The PDK used here is IHP SG13G2 with a modified .lib file: the timing, capacitance and power values were changed, while the .lef, .gds and wire RC files are unchanged. All results below are for the modified .lib, and differ from what the original PDK gives.

===== src/rtl/blinker_pkg.sv =====
`default_nettype none
// ============================================================================
//  Module      : blinker_pkg
//  Description : Shared types and 50 MHz default constants for the turn-signal
//                blinker sequencer.
//  Revision    : 1.0 - initial release
// ============================================================================
package blinker_pkg;

    // Lighting mode; the encoding is also the value presented on the mode port
    typedef enum logic [1:0] {
        IDLE   = 2'd0,
        LEFT   = 2'd1,
        RIGHT  = 2'd2,
        HAZARD = 2'd3
    } blink_mode_t;

    // Defaults for a 50 MHz system clock
    localparam int c_HALF_PERIOD_50M = 16777216;  // ~0.34 s per half-period
    localparam int c_TAP_CYCLES_50M  = 25000000;  // ~0.5 s lane-change tap
    localparam int c_CNT_W           = 25;
    localparam int c_TAP_FLASHES     = 3;
    localparam int c_TAP_W           = 25;        // tap-length counter width

    // Saturating increment used for the flash counter
    function automatic logic [7:0] satInc8(input logic [7:0] v);
        return (v == 8'hFF) ? v : v + 8'd1;
    endfunction

endpackage
`default_nettype wire


===== src/rtl/blinker_sequencer_flash_timebase.sv =====
`default_nettype none
// ============================================================================
//  Module      : flash_timebase
//  Description : Half-period counter and ON/OFF phase for the blinker. A
//                synchronous restart starts a fresh ON half; dropping run
//                parks the timebase at count 0, phase OFF. Exposes the wrap
//                strobe, the OFF->ON strobe and the next phase value.
//  Revision    : 1.0 - initial release
// ============================================================================
module flash_timebase #(
    parameter int HALF_PERIOD = 16777216,
    parameter int CNT_W       = 25
) (
    input  logic clk,
    input  logic nReset,
    input  logic i_run,
    input  logic i_restart,
    output logic o_phaseOn,
    output logic o_phaseOnNext,
    output logic o_wrap,
    output logic o_rise
);

    localparam logic [CNT_W-1:0] c_LAST_COUNT = CNT_W'(HALF_PERIOD - 1);

    logic [CNT_W-1:0] r_halfCnt;
    logic [CNT_W-1:0] w_halfCntNext;
    logic             r_phaseOn;
    logic             w_phaseOnNext;
    logic             w_wrap;

    // Counter is held at 0 whenever idle, so a wrap can only occur while active
    assign w_wrap = (r_halfCnt == c_LAST_COUNT);

    // Next counter/phase: restart beats idle, idle beats normal counting
    always_comb begin
        w_halfCntNext = r_halfCnt + 1'b1;
        w_phaseOnNext = r_phaseOn;
        if (i_restart) begin
            w_halfCntNext = '0;
            w_phaseOnNext = 1'b1;
        end else if (!i_run) begin
            w_halfCntNext = '0;
            w_phaseOnNext = 1'b0;
        end else if (w_wrap) begin
            w_halfCntNext = '0;
            w_phaseOnNext = ~r_phaseOn;
        end
    end

    // Timebase registers
    always_ff @(posedge clk or negedge nReset) begin
        if (!nReset) begin
            r_halfCnt <= '0;
            r_phaseOn <= 1'b0;
        end else begin
            r_halfCnt <= w_halfCntNext;
            r_phaseOn <= w_phaseOnNext;
        end
    end

    assign o_phaseOn     = r_phaseOn;
    assign o_phaseOnNext = w_phaseOnNext;
    assign o_wrap        = w_wrap;
    assign o_rise        = w_wrap & ~r_phaseOn;

endmodule
`default_nettype wire


===== src/rtl/blinker_sequencer.sv =====
`default_nettype none
// ============================================================================
//  Module      : blinker_sequencer
//  Description : Arbitrates debounced left/right/hazard requests into one
//                lighting mode, runs a single phase-aligned flash timebase and
//                drives both lamp outputs. Enforces a minimum ON half on exit.
//                Optional macro LANE_CHANGE_EN adds the lane-change tap: a
//                short left/right request yields TAP_FLASHES full flashes.
//  Revision    : 1.0 - initial release
// ============================================================================
module blinker_sequencer
    import blinker_pkg::*;
#(
    parameter int HALF_PERIOD = c_HALF_PERIOD_50M,
    parameter int CNT_W       = c_CNT_W,
    parameter int TAP_CYCLES  = c_TAP_CYCLES_50M,
    parameter int TAP_FLASHES = c_TAP_FLASHES
) (
    input  logic       c50M,
    input  logic       nReset,
    input  logic       leftBlink,
    input  logic       rightBlink,
    input  logic       hazardBlink,
    output logic       leftBlinkerOut,
    output logic       rightBlinkerOut,
    output logic [1:0] mode,
    output logic [7:0] flashCount
);

    localparam logic [7:0] c_TAP_FLASH_N = 8'(TAP_FLASHES);

    blink_mode_t r_mode;
    blink_mode_t w_nextMode;
    blink_mode_t w_target;
    logic [7:0]  r_flashCount;
    logic [7:0]  w_nextFlash;
    logic        r_leftOut;
    logic        r_rightOut;
    logic        w_nextLeft;
    logic        w_nextRight;
    logic        w_restart;
    logic        w_run;
    logic        w_phaseOn;
    logic        w_phaseOnNext;
    logic        w_wrap;
    logic        w_rise;
    logic        w_tapHold;

    flash_timebase #(
        .HALF_PERIOD (HALF_PERIOD),
        .CNT_W       (CNT_W)
    ) u_timebase (
        .clk           (c50M),
        .nReset        (nReset),
        .i_run         (w_run),
        .i_restart     (w_restart),
        .o_phaseOn     (w_phaseOn),
        .o_phaseOnNext (w_phaseOnNext),
        .o_wrap        (w_wrap),
        .o_rise        (w_rise)
    );

    // Request decode: hazard wins; simultaneous left+right keeps the current mode
    always_comb begin
        w_target = IDLE;
        if (hazardBlink)
            w_target = HAZARD;
        else if (leftBlink && rightBlink)
            w_target = r_mode;
        else if (leftBlink)
            w_target = LEFT;
        else if (rightBlink)
            w_target = RIGHT;
    end

    // Next-state logic: entry/restart, minimum-ON exit, tap extension
    always_comb begin
        w_nextMode  = r_mode;
        w_restart   = 1'b0;
        w_nextFlash = w_rise ? satInc8(r_flashCount) : r_flashCount;
        if (r_mode == IDLE) begin
            w_nextFlash = 8'd0;
            if (w_target != IDLE) begin
                w_nextMode  = w_target;
                w_restart   = 1'b1;
                w_nextFlash = 8'd1;
            end
        end else if (w_target == IDLE) begin
            if (w_tapHold) begin
                // Tap runs whole flashes until the last counted ON half ends
                if (w_phaseOn && w_wrap && (r_flashCount >= c_TAP_FLASH_N))
                    w_nextMode = IDLE;
            end else if (!w_phaseOn || w_wrap) begin
                // OFF half: leave now; ON half: leave only as it completes
                w_nextMode = IDLE;
            end
            if (w_nextMode == IDLE)
                w_nextFlash = 8'd0;
        end else if (w_target != r_mode) begin
            w_nextMode  = w_target;
            w_restart   = 1'b1;
            w_nextFlash = 8'd1;
        end
    end

    assign w_run = (w_nextMode != IDLE);

    // Lamp drive computed from next-state values so the outputs are glitch-free
    assign w_nextLeft  = w_phaseOnNext & ((w_nextMode == LEFT)  | (w_nextMode == HAZARD));
    assign w_nextRight = w_phaseOnNext & ((w_nextMode == RIGHT) | (w_nextMode == HAZARD));

    // State and output registers; reset kills the lamps immediately
    always_ff @(posedge c50M or negedge nReset) begin
        if (!nReset) begin
            r_mode       <= IDLE;
            r_flashCount <= 8'd0;
            r_leftOut    <= 1'b0;
            r_rightOut   <= 1'b0;
        end else begin
            r_mode       <= w_nextMode;
            r_flashCount <= w_nextFlash;
            r_leftOut    <= w_nextLeft;
            r_rightOut   <= w_nextRight;
        end
    end

`ifdef LANE_CHANGE_EN
    localparam logic [c_TAP_W-1:0] c_TAP_LIMIT = c_TAP_W'(TAP_CYCLES);

    logic [c_TAP_W-1:0] r_tapLen;
    logic [c_TAP_W-1:0] w_nextTapLen;
    logic               r_tapEligible;
    logic               w_nextTapEligible;
    logic               r_tapArmed;
    logic               w_nextTapArmed;

    // A drop counts as a tap if the request was held fewer than TAP_CYCLES cycles
    assign w_tapHold = r_tapArmed | (r_tapEligible & (r_tapLen < c_TAP_LIMIT));

    // Tap tracking: measure request length after IDLE entry, arm on early drop
    always_comb begin
        w_nextTapLen      = r_tapLen;
        w_nextTapEligible = r_tapEligible;
        w_nextTapArmed    = r_tapArmed;
        if (r_mode == IDLE) begin
            w_nextTapArmed    = 1'b0;
            w_nextTapEligible = (w_target == LEFT) || (w_target == RIGHT);
            w_nextTapLen      = {{(c_TAP_W-1){1'b0}}, 1'b1};
        end else if (w_target == IDLE) begin
            w_nextTapArmed    = w_tapHold;
            w_nextTapEligible = 1'b0;
        end else if (w_target != r_mode || r_tapArmed) begin
            // Any fresh request aborts the tap and normal rules resume
            w_nextTapArmed    = 1'b0;
            w_nextTapEligible = 1'b0;
        end else if (r_tapEligible && (r_tapLen != {c_TAP_W{1'b1}})) begin
            w_nextTapLen = r_tapLen + 1'b1;
        end
        if (w_nextMode == IDLE) begin
            w_nextTapArmed    = 1'b0;
            w_nextTapEligible = 1'b0;
        end
    end

    // Tap state registers
    always_ff @(posedge c50M or negedge nReset) begin
        if (!nReset) begin
            r_tapLen      <= '0;
            r_tapEligible <= 1'b0;
            r_tapArmed    <= 1'b0;
        end else begin
            r_tapLen      <= w_nextTapLen;
            r_tapEligible <= w_nextTapEligible;
            r_tapArmed    <= w_nextTapArmed;
        end
    end
`else
    // Without the tap feature the minimum-ON rule alone governs exit
    logic w_unusedTapCfg;
    assign w_unusedTapCfg = (TAP_CYCLES > 0);
    assign w_tapHold      = 1'b0;
`endif

    assign leftBlinkerOut  = r_leftOut;
    assign rightBlinkerOut = r_rightOut;
    assign mode            = r_mode;
    assign flashCount      = r_flashCount;

endmodule
`default_nettype wire

===== config.mk =====
export PLATFORM = ihp-sg13g2
export DESIGN_NAME = blinker_sequencer
export DESIGN_NICKNAME = d
export VERILOG_FILES = /design/src/rtl/blinker_pkg.sv /design/src/rtl/blinker_sequencer_flash_timebase.sv /design/src/rtl/blinker_sequencer.sv
export SDC_FILE = /design/constraint.sdc
export NUM_CORES = 1
export LEC_CHECK = 0
export BUFFER_PORTS_ARGS = -buffer_cell sg13g2_buf_2
export CORE_MARGIN = 24
export CORE_UTILIZATION = 40
export DETAILED_ROUTE_END_ITERATION = 10
export GPL_ROUTABILITY_DRIVEN = 0
export LIB_FILES = /design/modified/sg13g2_stdcell_typ_1p20V_25C.lib
export PLACE_DENSITY_LB_ADDON = 0.2
export SETUP_SLACK_MARGIN = 0.2
export SLEW_MARGIN = 20
export SYNTH_ARGS = -nofsm -noshare
export SYNTH_HDL_FRONTEND = slang
export SYNTH_HIERARCHICAL = 1
export SYNTH_SLANG_ARGS = --single-unit

===== constraint.sdc =====
create_clock -name c50M -period 1.5 [get_ports c50M]
set_input_delay 0.3 -clock c50M [delete_from_list [all_inputs] [get_ports c50M]]
set_output_delay 0.3 -clock c50M [all_outputs]
set_load 0.005 [all_outputs]

===== ihp-sg13g2_excerpts/config.mk =====
# Excerpt of ihp-sg13g2/config.mk
# A value set with ?= is a default, which the design's own settings replace.
export DONT_USE_CELLS += \
sg13g2_lgcp_1 \
sg13g2_sighold \
sg13g2_slgcp_1 \
sg13g2_dfrbp_2
export IO_PLACER_V ?= Metal2
export IO_PLACER_H ?= Metal3
export MIN_ROUTING_LAYER    ?= Metal2
export MAX_ROUTING_LAYER    ?= Metal5

===== ihp-sg13g2_excerpts/tech.lef =====
# Excerpt of ihp-sg13g2/lef/sg13g2_tech.lef
LAYER Metal1
  TYPE ROUTING ;
  DIRECTION HORIZONTAL ;
  PITCH 0.42 ;
  WIDTH 0.16 ;
END Metal1
LAYER Metal2
  TYPE ROUTING ;
  DIRECTION VERTICAL ;
  PITCH 0.48 ;
  WIDTH 0.20 ;
END Metal2
LAYER Metal3
  TYPE ROUTING ;
  DIRECTION HORIZONTAL ;
  PITCH 0.42 ;
  WIDTH 0.20 ;
END Metal3
LAYER Metal4
  TYPE ROUTING ;
  DIRECTION VERTICAL ;
  PITCH 0.48 ;
  WIDTH 0.20 ;
END Metal4
LAYER Metal5
  TYPE ROUTING ;
  DIRECTION HORIZONTAL ;
  PITCH 0.42 ;
  WIDTH 0.20 ;
END Metal5
# Excerpt of ihp-sg13g2/lef/sg13g2_stdcell.lef
SITE CoreSite
  CLASS CORE ;
  SIZE 0.48 BY 3.78 ;
END CoreSite

===== ihp-sg13g2_excerpts/setRC.tcl =====
# Excerpt of ihp-sg13g2/setRC.tcl
# kohm/um and pF/um, for estimates until the routed wires are extracted.
set_layer_rc -layer Metal2 -resistance 2.53519E-03 -capacitance 1.69121E-04
set_layer_rc -layer Metal3 -resistance 1.54329E-03 -capacitance 1.82832E-04
set_layer_rc -layer Metal4 -resistance 6.31424E-04 -capacitance 1.66454E-04
set_layer_rc -layer Metal5 -resistance 6.84051E-04 -capacitance 8.57431E-05
set_wire_rc -signal -resistance 2.07259E-03 -capacitance 1.73072E-04
set_wire_rc -clock -resistance 2.48603E-03 -capacitance 1.44812E-04

===== ihp-sg13g2_excerpts/modified/cells.lib =====
/* modified .lib: these are not the original PDK's values */
/* An excerpt, not the whole library; the values are the modified ones that the flow read. Cells:
   for some kinds of gate, the type with the most instances after synthesis (run 1). It also covers
   part of the worst setup path after synthesis (run 1). Some of that path's arcs have their delay
   table, with only the index points near the path's slews and loads. Where several tables fit an
   arc's edges, the slowest sets its delay; tables that set no delay on this path are left out. The
   other tables are samples, cut to their first index points. Everything else is left out. */
/* /design/modified/sg13g2_stdcell_typ_1p20V_25C.lib (modified) */
library (sg13g2_stdcell_typ_1p20V_25C) {
  delay_model : table_lookup;
  capacitive_load_unit (1,pf);
  leakage_power_unit : "1pW";
  time_unit : "1ns";
  voltage_unit : "1V";
  nom_voltage : 1.2;
  power_lut_template (POWER_7x7ds1) {
    variable_1 : input_transition_time;
    variable_2 : total_output_net_capacitance;
  }
  lu_table_template (TIMING_DELAY_7x7ds1) {
    variable_1 : input_net_transition;
    variable_2 : total_output_net_capacitance;
  }
  power_lut_template (passive_POWER_7x1ds1) {
    variable_1 : input_transition_time;
  }
  cell (sg13g2_a21oi_1) {
    area : 9.072;
    cell_leakage_power : 111.043;
    pin (Y) {
      direction : "output";
      function : "!((A1*A2)+B1)";
      timing () {
        related_pin : "A1";
        timing_sense : negative_unate;
        timing_type : combinational;
        cell_rise (TIMING_DELAY_7x7ds1) {
          index_1 ("0.0186, 0.0966, 0.174");
          index_2 ("0.001, 0.0234");
          values ( \
            "0.0384664, 0.146536", \
            "0.0595712, 0.173153", \
            "0.071124, 0.195531" \
          );
        }
      }
    }
    pin (A1) {
      direction : "input";
      capacitance : 0.00259197;
      rise_capacitance : 0.00256789;
      fall_capacitance : 0.00261605;
    }
    pin (A2) {
      direction : "input";
      capacitance : 0.00262256;
      rise_capacitance : 0.00266241;
      fall_capacitance : 0.00258272;
    }
    pin (B1) {
      direction : "input";
      capacitance : 0.00247533;
      rise_capacitance : 0.00253597;
      fall_capacitance : 0.0024147;
    }
  }
  cell (sg13g2_and2_1) {
    area : 9.072;
    cell_leakage_power : 141.738;
    pin (X) {
      direction : "output";
      function : "(A*B)";
    }
    pin (A) {
      direction : "input";
      capacitance : 0.00177979;
      rise_capacitance : 0.00178106;
      fall_capacitance : 0.00177852;
    }
    pin (B) {
      direction : "input";
      capacitance : 0.00177528;
      rise_capacitance : 0.00181265;
      fall_capacitance : 0.00173792;
    }
  }
  cell (sg13g2_and3_1) {
    area : 12.7008;
    pin (X) {
      direction : "output";
      function : "(A*B*C)";
      timing () {
        related_pin : "B";
        timing_sense : positive_unate;
        timing_type : combinational;
        cell_rise (TIMING_DELAY_7x7ds1) {
          index_1 ("0.0186, 0.0966");
          index_2 ("0.001, 0.0234, 0.039");
          values ( \
            "0.0842391, 0.148386, 0.185875", \
            "0.110314, 0.175074, 0.212594" \
          );
        }
      }
    }
    pin (A) {
      direction : "input";
      capacitance : 0.001775;
      rise_capacitance : 0.00177002;
      fall_capacitance : 0.00177998;
    }
    pin (B) {
      direction : "input";
      capacitance : 0.00176009;
      rise_capacitance : 0.00178957;
      fall_capacitance : 0.0017306;
    }
    pin (C) {
      direction : "input";
      capacitance : 0.00176574;
      rise_capacitance : 0.00180363;
      fall_capacitance : 0.00172784;
    }
  }
  cell (sg13g2_buf_1) {
    area : 7.2576;
    cell_leakage_power : 118.039;
    pin (X) {
      direction : "output";
      function : "A";
      timing () {
        related_pin : "A";
        timing_sense : positive_unate;
        timing_type : combinational;
        cell_rise (TIMING_DELAY_7x7ds1) {
          index_1 ("0.0186, 0.0966");
          index_2 ("0.001, 0.0234, 0.039");
          values ( \
            "0.0497009, 0.115315, 0.158891", \
            "0.0829743, 0.149228, 0.192875" \
          );
        }
      }
    }
    pin (A) {
      direction : "input";
      capacitance : 0.00194652;
      rise_capacitance : 0.00197175;
      fall_capacitance : 0.00192128;
    }
  }
  cell (sg13g2_dfrbpq_1) {
    area : 48.9888;
    cell_leakage_power : 566.673;
    pin (Q) {
      direction : "output";
      function : "IQ";
      timing () {
        related_pin : "CLK";
        timing_sense : non_unate;
        timing_type : rising_edge;
        cell_rise (TIMING_DELAY_7x7ds1) {
          index_1 ("0.0186, 0.0966");
          index_2 ("0.001, 0.0234");
          values ( \
            "0.161001, 0.228203", \
            "0.199699, 0.267493" \
          );
        }
      }
    }
    pin (CLK) {
      direction : "input";
      capacitance : 0.00204956;
      rise_capacitance : 0.00219732;
      fall_capacitance : 0.00187718;
      internal_power () {
        rise_power (passive_POWER_7x1ds1) {
          index_1 ("0.0186, 0.0966, 0.174");
          values ( \
            "0.00817463, 0.00788877, 0.00790831" \
          );
        }
      }
    }
    pin (D) {
      direction : "input";
      capacitance : 0.00105052;
      rise_capacitance : 0.00104305;
      fall_capacitance : 0.00105799;
    }
    pin (RESET_B) {
      direction : "input";
      capacitance : 0.00376413;
      rise_capacitance : 0.00377148;
      fall_capacitance : 0.003758;
    }
    ff (IQ,IQN) {
      clear : "RESET_B'";
      clocked_on : "CLK";
      next_state : "D";
    }
  }
  cell (sg13g2_inv_1) {
    area : 5.4432;
    cell_leakage_power : 64.8933;
    pin (Y) {
      direction : "output";
      function : "!(A)";
      timing () {
        related_pin : "A";
        timing_sense : negative_unate;
        timing_type : combinational;
        cell_rise (TIMING_DELAY_7x7ds1) {
          index_1 ("0.0186, 0.0966");
          index_2 ("0.001, 0.0234, 0.039");
          values ( \
            "0.0137783, 0.0568809, 0.0858518", \
            "0.0266884, 0.0853439, 0.115469" \
          );
        }
      }
    }
    pin (A) {
      direction : "input";
      capacitance : 0.00197854;
      rise_capacitance : 0.00201425;
      fall_capacitance : 0.00194284;
    }
  }
  cell (sg13g2_mux2_1) {
    area : 18.144;
    cell_leakage_power : 347.338;
    pin (X) {
      direction : "output";
      function : "(!S*A0)+(S*A1)";
      timing () {
        related_pin : "S";
        timing_sense : negative_unate;
        timing_type : combinational;
        when : "(A0 * !A1)";
        cell_rise (TIMING_DELAY_7x7ds1) {
          index_1 ("0.0186, 0.0966");
          index_2 ("0.001, 0.0234");
          values ( \
            "0.106317, 0.17002", \
            "0.136954, 0.200752" \
          );
        }
      }
      internal_power () {
        related_pin : "S";
        rise_power (POWER_7x7ds1) {
          index_1 ("0.0186, 0.0966");
          index_2 ("0.001, 0.0234, 0.039");
          values ( \
            "0.00807833, 0.00841706, 0.00844153", \
            "0.00799703, 0.00831859, 0.00837057" \
          );
        }
      }
    }
    pin (A0) {
      direction : "input";
      capacitance : 0.0020298;
      rise_capacitance : 0.0020608;
      fall_capacitance : 0.0019988;
    }
    pin (A1) {
      direction : "input";
      capacitance : 0.00210577;
      rise_capacitance : 0.00213664;
      fall_capacitance : 0.00207489;
    }
    pin (S) {
      direction : "input";
      capacitance : 0.00368673;
      rise_capacitance : 0.00372051;
      fall_capacitance : 0.00365294;
    }
  }
  cell (sg13g2_nand2_1) {
    area : 7.2576;
    cell_leakage_power : 86.1203;
    pin (Y) {
      direction : "output";
      function : "!(A*B)";
    }
    pin (A) {
      direction : "input";
      capacitance : 0.00288593;
      rise_capacitance : 0.00292764;
      fall_capacitance : 0.00284422;
    }
    pin (B) {
      direction : "input";
      capacitance : 0.00297812;
      rise_capacitance : 0.00309603;
      fall_capacitance : 0.0028602;
    }
  }
  cell (sg13g2_nand3_1) {
    area : 9.072;
    pin (Y) {
      direction : "output";
      function : "!(A*B*C)";
      timing () {
        related_pin : "A";
        timing_sense : negative_unate;
        timing_type : combinational;
        cell_fall (TIMING_DELAY_7x7ds1) {
          index_1 ("0.0186, 0.0966");
          index_2 ("0.001, 0.0234");
          values ( \
            "0.03119, 0.127973", \
            "0.0492886, 0.154128" \
          );
        }
      }
    }
    pin (A) {
      direction : "input";
      capacitance : 0.00287977;
      rise_capacitance : 0.00291574;
      fall_capacitance : 0.0028438;
    }
    pin (B) {
      direction : "input";
      capacitance : 0.00300949;
      rise_capacitance : 0.00311491;
      fall_capacitance : 0.00290407;
    }
    pin (C) {
      direction : "input";
      capacitance : 0.00297917;
      rise_capacitance : 0.00310025;
      fall_capacitance : 0.00285809;
    }
  }
  cell (sg13g2_nor2_1) {
    area : 7.2576;
    cell_leakage_power : 154.238;
    pin (Y) {
      direction : "output";
      function : "!(A+B)";
      internal_power () {
        related_pin : "B";
        rise_power (POWER_7x7ds1) {
          index_1 ("0.0186, 0.0966, 0.174");
          index_2 ("0.001, 0.0234, 0.039");
          values ( \
            "0.0021685, 0.0025741, 0.00257653", \
            "0.00208752, 0.0023282, 0.00236268", \
            "0.00223711, 0.00230673, 0.00232521" \
          );
        }
      }
    }
    pin (A) {
      direction : "input";
      capacitance : 0.00246295;
      rise_capacitance : 0.00243987;
      fall_capacitance : 0.00248604;
    }
    pin (B) {
      direction : "input";
      capacitance : 0.00236444;
      rise_capacitance : 0.00242414;
      fall_capacitance : 0.00230473;
    }
  }
  cell (sg13g2_nor2b_1) {
    area : 9.072;
    pin (Y) {
      direction : "output";
      function : "!(A+!B_N)";
      timing () {
        related_pin : "B_N";
        timing_sense : positive_unate;
        timing_type : combinational;
        cell_rise (TIMING_DELAY_7x7ds1) {
          index_1 ("0.0186, 0.0966");
          index_2 ("0.001, 0.0234, 0.039");
          values ( \
            "0.0474478, 0.134111, 0.193376", \
            "0.0695831, 0.15641, 0.215857" \
          );
        }
      }
    }
    pin (A) {
      direction : "input";
      capacitance : 0.00236802;
      rise_capacitance : 0.00242788;
      fall_capacitance : 0.00230816;
    }
    pin (B_N) {
      direction : "input";
      capacitance : 0.0018354;
      rise_capacitance : 0.00185987;
      fall_capacitance : 0.00181095;
    }
  }
  cell (sg13g2_o21ai_1) {
    area : 9.072;
    cell_leakage_power : 217.821;
    pin (Y) {
      direction : "output";
      function : "!((A1+A2)*B1)";
      timing () {
        related_pin : "A1";
        timing_sense : negative_unate;
        timing_type : combinational;
        cell_rise (TIMING_DELAY_7x7ds1) {
          index_1 ("0.0186, 0.0966");
          index_2 ("0.001, 0.0234");
          values ( \
            "0.0447838, 0.14983", \
            "0.0638834, 0.171541" \
          );
        }
      }
    }
    pin (A1) {
      direction : "input";
      capacitance : 0.00236009;
      rise_capacitance : 0.00242493;
      fall_capacitance : 0.00229524;
    }
    pin (A2) {
      direction : "input";
      capacitance : 0.00233842;
      rise_capacitance : 0.00246928;
      fall_capacitance : 0.00220756;
    }
    pin (B1) {
      direction : "input";
      capacitance : 0.00224674;
      rise_capacitance : 0.00230973;
      fall_capacitance : 0.00218375;
    }
  }
  cell (sg13g2_or4_1) {
    area : 14.5152;
    cell_leakage_power : 141.484;
    pin (X) {
      direction : "output";
      function : "(A+B+C+D)";
      timing () {
        related_pin : "A";
        timing_sense : positive_unate;
        timing_type : combinational;
        cell_fall (TIMING_DELAY_7x7ds1) {
          index_1 ("0.0186, 0.0966");
          index_2 ("0.001, 0.0234");
          values ( \
            "0.193778, 0.284224", \
            "0.22101, 0.311434" \
          );
        }
      }
    }
    pin (A) {
      direction : "input";
      capacitance : 0.00186325;
      rise_capacitance : 0.00187273;
      fall_capacitance : 0.00185377;
    }
    pin (B) {
      direction : "input";
      capacitance : 0.00179795;
      rise_capacitance : 0.00182322;
      fall_capacitance : 0.00177268;
    }
    pin (C) {
      direction : "input";
      capacitance : 0.00177436;
      rise_capacitance : 0.00181107;
      fall_capacitance : 0.00173766;
    }
    pin (D) {
      direction : "input";
      capacitance : 0.00171525;
      rise_capacitance : 0.00179033;
      fall_capacitance : 0.00164017;
    }
  }
  cell (sg13g2_xnor2_1) {
    area : 14.5152;
    cell_leakage_power : 171.395;
    pin (Y) {
      direction : "output";
      function : "!(A^B)";
      timing () {
        related_pin : "A";
        timing_sense : non_unate;
        timing_type : combinational;
        cell_rise (TIMING_DELAY_7x7ds1) {
          index_1 ("0.0186, 0.0966, 0.174");
          index_2 ("0.001, 0.0234, 0.039");
          values ( \
            "0.0315497, 0.108121, 0.160281", \
            "0.0475239, 0.126778, 0.17915", \
            "0.0574474, 0.142893, 0.195717" \
          );
        }
      }
    }
    pin (A) {
      direction : "input";
      capacitance : 0.00393525;
      rise_capacitance : 0.00395849;
      fall_capacitance : 0.00391202;
    }
    pin (B) {
      direction : "input";
      capacitance : 0.00356182;
      rise_capacitance : 0.00357673;
      fall_capacitance : 0.00354691;
    }
  }
}

Results with the modified .lib:
The excerpt's cells in the synthesized netlist (run 1):

Instances and area
* dfrbpq_1: count 38, area of all instances 1861.6 sq um
* nor2_1: count 24, area of all instances 174.2 sq um
* a21oi_1: count 14, area of all instances 127.0 sq um
* and2_1: count 14, area of all instances 127.0 sq um
* nand2_1: count 14, area of all instances 101.6 sq um
* o21ai_1: count 12, area of all instances 108.9 sq um
* nand3_1: count 11, area of all instances 99.8 sq um
* nor2b_1: count 11, area of all instances 99.8 sq um
* xnor2_1: count 10, area of all instances 145.2 sq um
* mux2_1: count 9, area of all instances 163.3 sq um
* inv_1: count 8, area of all instances 43.5 sq um
* and3_1: count 6, area of all instances 76.2 sq um
* buf_1: count 5, area of all instances 36.3 sq um
* or4_1: count 2, area of all instances 29.0 sq um
* types not in the excerpt (15): count 51, area of all instances 624.2 sq um
* all cells: count 229, area of all instances 3817.5 sq um

Cell delays on the worst setup path before layout (run 1):

No wires, ideal clock.

* path type: register -> register
* launch clock arrival: 0.0000 ns

Arc by arc
* dfrbpq_1: pins CLK->Q, edge in and out rise->rise, slew at the input 0.0000 ns, output load 0.0128 pF, cell delay 0.1871 ns, output arrival 0.1871 ns
* nand3_1: pins A->Y, edge in and out rise->fall, slew at the input 0.0643 ns, output load 0.0030 pF, cell delay 0.0511 ns, output arrival 0.2382 ns
* buf_4: pins A->X, edge in and out fall->fall, slew at the input 0.0411 ns, output load 0.0257 pF, cell delay 0.0904 ns, output arrival 0.3286 ns
* or4_1: pins A->X, edge in and out fall->fall, slew at the input 0.0350 ns, output load 0.0030 pF, cell delay 0.2078 ns, output arrival 0.5364 ns
* buf_4: pins A->X, edge in and out fall->fall, slew at the input 0.0440 ns, output load 0.0162 pF, cell delay 0.0852 ns, output arrival 0.6216 ns
* nor4_2: pins A->Y, edge in and out fall->rise, slew at the input 0.0282 ns, output load 0.0043 pF, cell delay 0.0885 ns, output arrival 0.7101 ns
* nor2b_1: pins B_N->Y, edge in and out rise->rise, slew at the input 0.0666 ns, output load 0.0109 pF, cell delay 0.0996 ns, output arrival 0.8096 ns
* and3_1: pins B->X, edge in and out rise->rise, slew at the input 0.0732 ns, output load 0.0020 pF, cell delay 0.1053 ns, output arrival 0.9149 ns
* buf_1: pins A->X, edge in and out rise->rise, slew at the input 0.0253 ns, output load 0.0125 pF, cell delay 0.0862 ns, output arrival 1.0011 ns
* nand4_1: pins D->Y, edge in and out rise->fall, slew at the input 0.0604 ns, output load 0.0036 pF, cell delay 0.0838 ns, output arrival 1.0849 ns
* mux2_1: pins S->X, edge in and out fall->rise, slew at the input 0.0629 ns, output load 0.0018 pF, cell delay 0.1260 ns, output arrival 1.2110 ns
* and2_1: pins B->X, edge in and out rise->rise, slew at the input 0.0275 ns, output load 0.0010 pF, cell delay 0.0634 ns, output arrival 1.2743 ns

* data arrival time: 1.2743 ns
* data required time: 1.3804 ns
* setup slack: 0.1061 ns

Results with the modified .lib:
==> qor.yml, run 1 <==
fin_crit_ps: 1280
netlist-cell-type-count: 29
rrSetupSlack_ps: 220
rsz0062_at_grt: "true"
cts_root_buffer: "buf_4"
synthFlopType: "dfrbpq_1"
overflow: 0
finClkSkew_ps: 3.92
finalCritPeriodShare_pct: 85.1
antenna_cells: 0
core_area_um2: 9210
numCtsBuffers: 9
final_max_slew_viol_count: 0
firstDrtPassIters: 4
grt_max_degree: 9
antenna_found_initial: 0
fin_cells: 283
hpwlAfterDp_um: 4270
r2r_cells: 8
hold_depth: 2
clkSlewWorstSetupHoldPaths_ps: 40
final_layout_size_suffix_gt1_share_pct: 20.5
clock_latency_ps: 210
power_mw: 1.63
clock-sinks: 38
first_iter_violations: 109
final_antenna_net_count: 0
htreeDepth: 3
synth-seq-cells: 38
die_h_um: 146
hold_violations: 0
status: "finished, final reports clean"
grt_pass1_vias: 1651
timing.rr.start: "u_timebase/r_halfCnt[6]"
drv_fanout: 0
route.detailed.drc: 0
syn_to_final_growth_pct: 14.0
fp.dieArea_um2: 21200
relSlewSlack_pct: 87.0
tightest_slew_ps: 326
cts.path.max_buffers: 2
critical_path.endpoint_type: "flop"
wl_um: 6150
tritoncts: "done"
numPortBuffers: 16
cp.arrival_ps: 1370
critPathKind: "flop to flop"
hold_class: "input port to flop"
critPathLaunch: "u_timebase/r_halfCnt[6]"
ioPinCount: 17
n_tap_cell: 0
syn-num-nets: 234
worstReg2RegEnd: "flashCount[5]"
setup-tns-final_ps: 0
fmax_ghz: 0.783
max_cap_violations: 0
ys_warn_count: 4
crit_required_ps: 1590
crit_path_end: "flashCount[5]"
grt_pass1_wl_um: 9870
final.hold.worst_slack_ps: 268
start_kind: "flop"
p_leak_nw: 336
grt.total_usage_pct: 4.04
cp_max_fo: 3
viasPerCell: 6.09
ir_drop_mv: 3.19
ys_seq_area_share_pct: 48.8
row_count: 25
syn_avg_cell_area_um2: 16.7
final-setup-viol-count: 0
fin_util_pct: 47.3
start_util_pct: 41.5
fin_nets: 285
dp_cells: 252
die_w_um: 146
power.density_nw_per_um2: 374
wl_per_cell_um: 21.7
syn-cell-area_um2: 3820
synthCells: 229
vias: 1723
sequential cells by signal, indices dropped and copies added (netlist names):
signal / cells
leftBlinkerOut: 1
mode: 2
flashCount: 8
u_timebase/o_phaseOn: 1
rightBlinkerOut: 1
u_timebase/r_halfCnt: 25
cell usage after synthesis (all sizes together) (3+ instances only):
cell type	n	share of area [%]
dfrbpq	38	49
xor2	3	1.1
a221oi	3	1.1
and3	6	2.0
nand3	11	2.6
buf	11	3.4
nor4	7	2.6
a21oi	14	3.3
o21ai	12	2.9
nor2	25	4.8
xnor2	10	3.8
inv	8	1.1
nand4	10	2.9
nand2b	9	2.3
nand3b	4	1.3
nor3	4	0.95
mux2	9	4.3
nor2b	11	2.6
nand2	14	2.7
and2	14	3.3
where the power goes:
group	internal (mW)	switching, mW
Sequential	1.03	0.0156
Clock	0.285	0.193
Combinational	0.0536	0.0562
layout by cell type (no fill, tap or decap), types with 4 or more instances in the layout:
| master | n |
|---|---|
| nand3b_1 | 4 |
| o21ai_1 | 12 |
| nand3_1 | 11 |
| xnor2_1 | 10 |
| mux2_1 | 9 |
| nor2_1 | 23 |
| buf_4 | 9 |
| dfrbpq_2 | 12 |
| nor2b_1 | 8 |
| nand2_1 | 14 |
| and3_1 | 5 |
| a21oi_1 | 13 |
| inv_1 | 8 |
| and2_1 | 14 |
| nand2b_1 | 7 |
| buf_1 | 31 |
| buf_2 | 23 |
| nor4_1 | 5 |
| dfrbpq_1 | 26 |
| nand4_1 | 10 |
layout make-up:
type	instances	area (um2)
clock buffer	14	171
fill	557	4860
inverter	8	43.5
multi-input combinational	172	1810
sequential	38	1880
timing repair buffer	51	441
logic make-up (layout without fill, tap and decap cells):
group | after synthesis | count (layout) | share of synthesized area, %
flip-flops | 38 | 38 | 48.8
multiplexers | 9 | 9 | 4.28
XOR/XNOR | 13 | 13 | 4.94
buffers and inverters | 19 | 73 | 4.56
AO/OA/AOI/OAI | 31 | 31 | 7.98
AND/OR/NAND/NOR | 119 | 119 | 29.5
critical path, cell delays in order (launching register included):
cell and delay, ps:
dfrbpq_2 200, nand4_1 120, or4_1 210, nor4_2 120, nor2b_2 100, and3_2 130
nand4_1 70, mux2_1 130, and2_1 70
worst min-delay path by stage:
stage / startpoint / endpoint / slack [ps]
floorplan: u_timebase/r_halfCnt[24] / u_timebase/r_halfCnt[24] / 240
global placement: u_timebase/r_halfCnt[24] / u_timebase/r_halfCnt[24] / 260
detailed placement: u_timebase/r_halfCnt[0] / u_timebase/r_halfCnt[0] / 270
CTS: leftBlink / mode[1] / 260
global route: leftBlink / mode[1] / 260
finish: leftBlink / mode[1] / 270
routing by layer:
metal   routed length [um]  up-vias  global-route usage [%]
Metal1                   -      926                       -
Metal2                3300      776                    10.4
Metal3                2730       21                    6.28
Metal4                 128        0                       0
Metal5                   0        -                       0
repair_timing:
item                                    4_1_cts  5_1_grt
pin swaps                                     4        6
endpoints found under the hold margin         0        0
gates resized for setup                       4       18
endpoints found under the setup margin       28       30
setup buffers                                 5       12
hold buffers                                  0        0
per-stage QoR:
step | setup slack [ps] | cell area (um2)
finish | 223 | 4350
global route | 97.4 | 4350
CTS | 212 | 4190
detailed placement | 79.3 | 3970
global placement | 146 | 3970
floorplan | 175 | 3850
(Power assumes the default switching activity.)
==> run 2, diff against run 1 <==
--- a/config.mk
+++ b/config.mk
@@ -6,6 +6,7 @@
 export NUM_CORES = 1
 export LEC_CHECK = 0
 export BUFFER_PORTS_ARGS = -buffer_cell sg13g2_buf_2
+export CORE_ASPECT_RATIO = 2
 export CORE_MARGIN = 24
 export CORE_UTILIZATION = 40
 export DETAILED_ROUTE_END_ITERATION = 10
Results with the modified .lib:
==> qor.yml, run 2 (synthesis gave the netlist of run 1 again) <==
status: "finished, final reports clean"
tightest_slew_ps: 316
power.share.switching_pct: 17.2
core_area_um2: 9080
pwr-share-clk_pct: 31.1
timing.critical_path.buf_inv: 0
crit_required_ps: 1600
postCtsHoldBufs: 0
r2r_cells: 8
cts_root_buffer: "buf_4"
critPathLaunch: "u_timebase/r_halfCnt[11]"
relSlewSlack_pct: 87.4
top_register: "u_timebase/r_halfCnt"
num-fill-cells: 560
crit_top_cell: "nand4_1"
viasPerCell: 6.27
numCtsBuffers: 9
wl_um: 6920
hold_violations: 0
ioPinCount: 17
ir_drop_mv: 2.87
overflow: 0
syn_to_final_growth_pct: 12.9
critPathKind: "flop to flop"
critical_path.endpoint_type: "flop"
final-setup-viol-count: 0
p_comb_share_pct: 6.5
timing.rr.start: "u_timebase/r_halfCnt[11]"
fp.dieArea_um2: 21800
max_cap_violations: 0
setup-tns-final_ps: 0
max_stage_delay_ps: 250
final_antenna_net_count: 0
htreeDepth: 3
cp_max_fo: 4
grt_max_degree: 9
row_count: 35
worstPathCellList: "nand4_1 > or4_1 > nor4_2 > nor2b_2 > and3_1 > nand4_1 > mux2_1 > and2_1"
critical_path.slowest_cell: "or4_1"
fmax_ghz: 0.797
grt.total_usage_pct: 4.74
clock-sinks: 38
n_tap_cell: 0
hpwlAfterDp_um: 5120
tritoncts: "done"
hold_class: "input port to flop"
final_area_um2: 4310
finalCritPeriodShare_pct: 83.6
antenna_cells: 0
cp.arrival_ps: 1350
die_w_um: 117
crit_family: "simple AND/OR/NAND/NOR gates"
worstReg2RegEnd: "flashCount[5]"
mostFrequentLayoutCell: "buf_1"
finClkSkew_ps: 4.81
layout_common_cells: "36 x buf_1, 25 x dfrbpq_1, 24 x nor2_1"
clock_latency_ps: 220
fin_crit_ps: 1250
fin_nets: 283
clkSlewWorstSetupHoldPaths_ps: 40
first_iter_violations: 97
route.detailed.drc: 0
wl_per_cell_um: 24.5
grt_pass1_wl_um: 11100
final_layout_size_suffix_gt1_share_pct: 17.7
rrSetupSlack_ps: 250
start_util_pct: 42.0
numPortBuffers: 16
power_frac_seq_pct: 62.4
final_max_slew_viol_count: 0
largest_reg_flops: 25
antenna_found_initial: 0
p_switching_uw: 284
path_depth: 8
crit_path_end: "flashCount[5]"
rsz0062_at_grt: "true"
grt_pass1_vias: 1703
drv_fanout: 0
firstDrtPassIters: 4
vias: 1773
die_h_um: 186
p_leak_nw: 329
power.density_nw_per_um2: 384
p_int_mw: 1.37
start_kind: "flop"
cts.path.max_buffers: 2
placed_area_um2: 3970
## run 2: stage by stage
step	std cells	setup slack (ps)	utilization, %	total power, mW	hold WS, ps
after floorplan	229	175	-	1.11	242
after global placement	251	172	43.7	1.14	264
after detailed placement	251	143	43.7	1.14	267
after CTS	277	229	46.8	1.67	253
after global routing	283	165	47.5	1.73	258
final	283	246	47.5	1.65	267
## run 2: power groups by stage
stage          registers (mW)  logic (mW)  clock network, mW
2_1_floorplan            1.05      0.0575                  0
3_3_place_gp             1.05      0.0932                  0
3_5_place_dp             1.05      0.0932                  0
4_1_cts                  1.03       0.108              0.528
5_1_grt                  1.03       0.124              0.569
6_report                 1.03       0.108              0.514
## run 2: metal layers
layer	global-route usage [%]	wire length (um)	vias to the layer above
Metal5	0	0	-
Metal3	5.51	2280	58
Metal1	-	-	930
Metal2	14.4	4180	785
Metal4	0.330	459	0
## run 2: worst min path at each step
stage / slack (ps) / endpoint / startpoint / cells past startpoint
4_1_cts: 250 / mode[1] / hazardBlink / 3
6_report: 270 / mode[1] / hazardBlink / 3
5_1_grt: 260 / mode[1] / hazardBlink / 3
3_3_place_gp: 260 / u_timebase/r_halfCnt[24] / u_timebase/r_halfCnt[24] / 2
3_5_place_dp: 270 / u_timebase/r_halfCnt[24] / u_timebase/r_halfCnt[24] / 2
2_1_floorplan: 240 / u_timebase/r_halfCnt[24] / u_timebase/r_halfCnt[24] / 2
## run 2: final cells by class
type	count	area, um2	area share (%)
clock buffer	16	185	4.29
inverter	8	43.5	1.01
multi-input combinational	172	1800	41.8
timing repair buffer	49	394	9.14
sequential	38	1890	43.7
## run 2: timing repair
item	in CTS	in global routing
setup endpoints to repair	26	13
setup buffers	10	6
pin swaps	6	6
resized for setup	11	4
## run 2: worst reg2reg max path: stages (launching register included)
cell and delay [ps]:
dfrbpq_2 200, nand4_1 110, or4_1 250, nor4_2 70, nor2b_2 100, and3_1 120
nand4_1 90, mux2_1 140, and2_1 70
==> run 3, diff against run 2 <==
==> constraint.sdc (replaced) <==
create_clock -name c50M -period 1.1 [get_ports c50M]
set_input_delay 0.22 -clock c50M [delete_from_list [all_inputs] [get_ports c50M]]
set_output_delay 0.22 -clock c50M [all_outputs]
set_load 0.005 [all_outputs]
Results with the modified .lib:
==> qor.yml, run 3 (synthesis gave the netlist of run 1 again) <==
core_area_um2: 9080
violations: "negative setup slack"
relSlewSlack_pct: 90.8
final_max_slew_viol_count: 0
fmax_ghz: 0.824
final_layout_size_suffix_gt1_share_pct: 26.7
crit_required_ps: 1210
multi_input_area_um2: 1920
tightest_slew_ps: 230
power.density_nw_per_um2: 469
fin_util_pct: 53.5
wl_per_cell_um: 22.5
cp.arrival_ps: 1320
power_mw: 2.28
row_count: 35
numCtsBuffers: 9
p_leak_nw: 303
r2r_cells: 9
n_tap_cell: 0
cts.path.max_buffers: 2
mostFrequentLayoutCell: "buf_1"
grt_pass1_wl_um: 12100
setup-tns-final_ps: -2490
max_cap_violations: 0
clkSlewWorstSetupHoldPaths_ps: 40
overflow: 0
hpwlAfterDp_um: 5530
num-fill-cells: 545
final-setup-viol-count: 37
wl_um: 7340
finClkSkew_ps: 6.38
firstDrtPassIters: 4
clock-sinks: 38
largest_reg_flops: 25
cts_root_buffer: "buf_4"
critPathKind: "flop to flop"
ir_drop_mv: 5.09
start_kind: "flop"
antenna_found_initial: 0
seqCellArea_um2: 1870
numPortBuffers: 16
antenna_cells: 0
finalCritPeriodShare_pct: 110
grt.total_usage_pct: 5.06
fin_crit_ps: 1210
hold_class: "input port to flop"
layout_common_cells: "63 x buf_1, 31 x dfrbpq_1, 30 x buf_2"
grt_max_degree: 9
hold_depth: 2
fin_nets: 331
fp.dieArea_um2: 21800
die_w_um: 117
status: "finished, violations left"
worst_slack_ps: -114
start_util_pct: 42.0
vias: 1922
tritoncts: "done"
route.detailed.drc: 0
viasPerCell: 5.90
final_antenna_net_count: 0
syn_to_final_growth_pct: 27.3
die_h_um: 186
hold_violations: 0
ioPinCount: 17
critical_path.endpoint_type: "flop"
htreeDepth: 3
final_area_um2: 4860
clock_latency_ps: 220
grt_pass1_vias: 1985
drv_fanout: 0
cp_max_fo: 3
rsz0062_at_grt: "true"
top_register: "u_timebase/r_halfCnt"
first_iter_violations: 126
placed_area_um2: 4320
-- run 3: critical path, stage by stage, from the launching register on --
cell and delay, ps:
dfrbpq_2 200, nand4_1 90, or4_1 240, nor4_2 70
nor2b_2 90, and3_1 120, buf_2 90, o21ai_1 30
mux2_1 100, and2_1 60
-- run 3: final cells by class --
class | instances | share of cell area [%]
inverters | 8 | 0.896
clock buffers | 11 | 3.06
multi-input cells | 172 | 39.5
repair buffers | 97 | 18.0
flip-flops and latches | 38 | 38.6
-- run 3: worst paths after layout --
check	start	endpoint	slack, ps
hold / removal	leftBlink	mode[1]	180
setup / recovery	u_timebase/r_halfCnt[11]	flashCount[2]	-110
max in group asynchronous	nReset	u_timebase/r_halfCnt[20]	540
setup reg to reg	u_timebase/r_halfCnt[11]	flashCount[2]	-110
hold reg to reg	u_timebase/r_halfCnt[24]	u_timebase/r_halfCnt[24]	280
min in group asynchronous	nReset	mode[1]	230
-- run 3: power breakdown --
group	total, mW	internal (mW)	switching, mW
registers	1.41	1.40	0.0112
logic	0.246	0.130	0.116
clock network	0.622	0.356	0.265
total	2.28	1.88	0.392
-- run 3: routing by layer --
| layer | track usage [%] | vias up | routed length [um] |
|---|---|---|---|
| Metal1 | - | 1022 | - |
| Metal2 | 15.5 | 864 | 4930 |
| Metal3 | 6.00 | 36 | 2300 |
| Metal4 | 0 | 0 | 114 |
| Metal5 | 0 | - | 0 |
-- run 3: repair_timing --
item	4_1_cts	5_1_grt
gates cloned	0	0
hold buffers	0	0
pin swaps	26	7
hold endpoints to repair	0	0
resized for setup	39	9
endpoints found under the setup margin	39	39
setup buffers	10	9
-- run 3: per-stage QoR --
stage / std cells / setup WS (ps) / hold WS, ps
2_1_floorplan: 229 / -193 / 242
3_3_place_gp: 296 / -115 / 268
3_5_place_dp: 296 / -141 / 271
4_1_cts: 317 / -95.0 / 156
5_1_grt: 326 / -206 / 163
6_report: 326 / -114 / 177
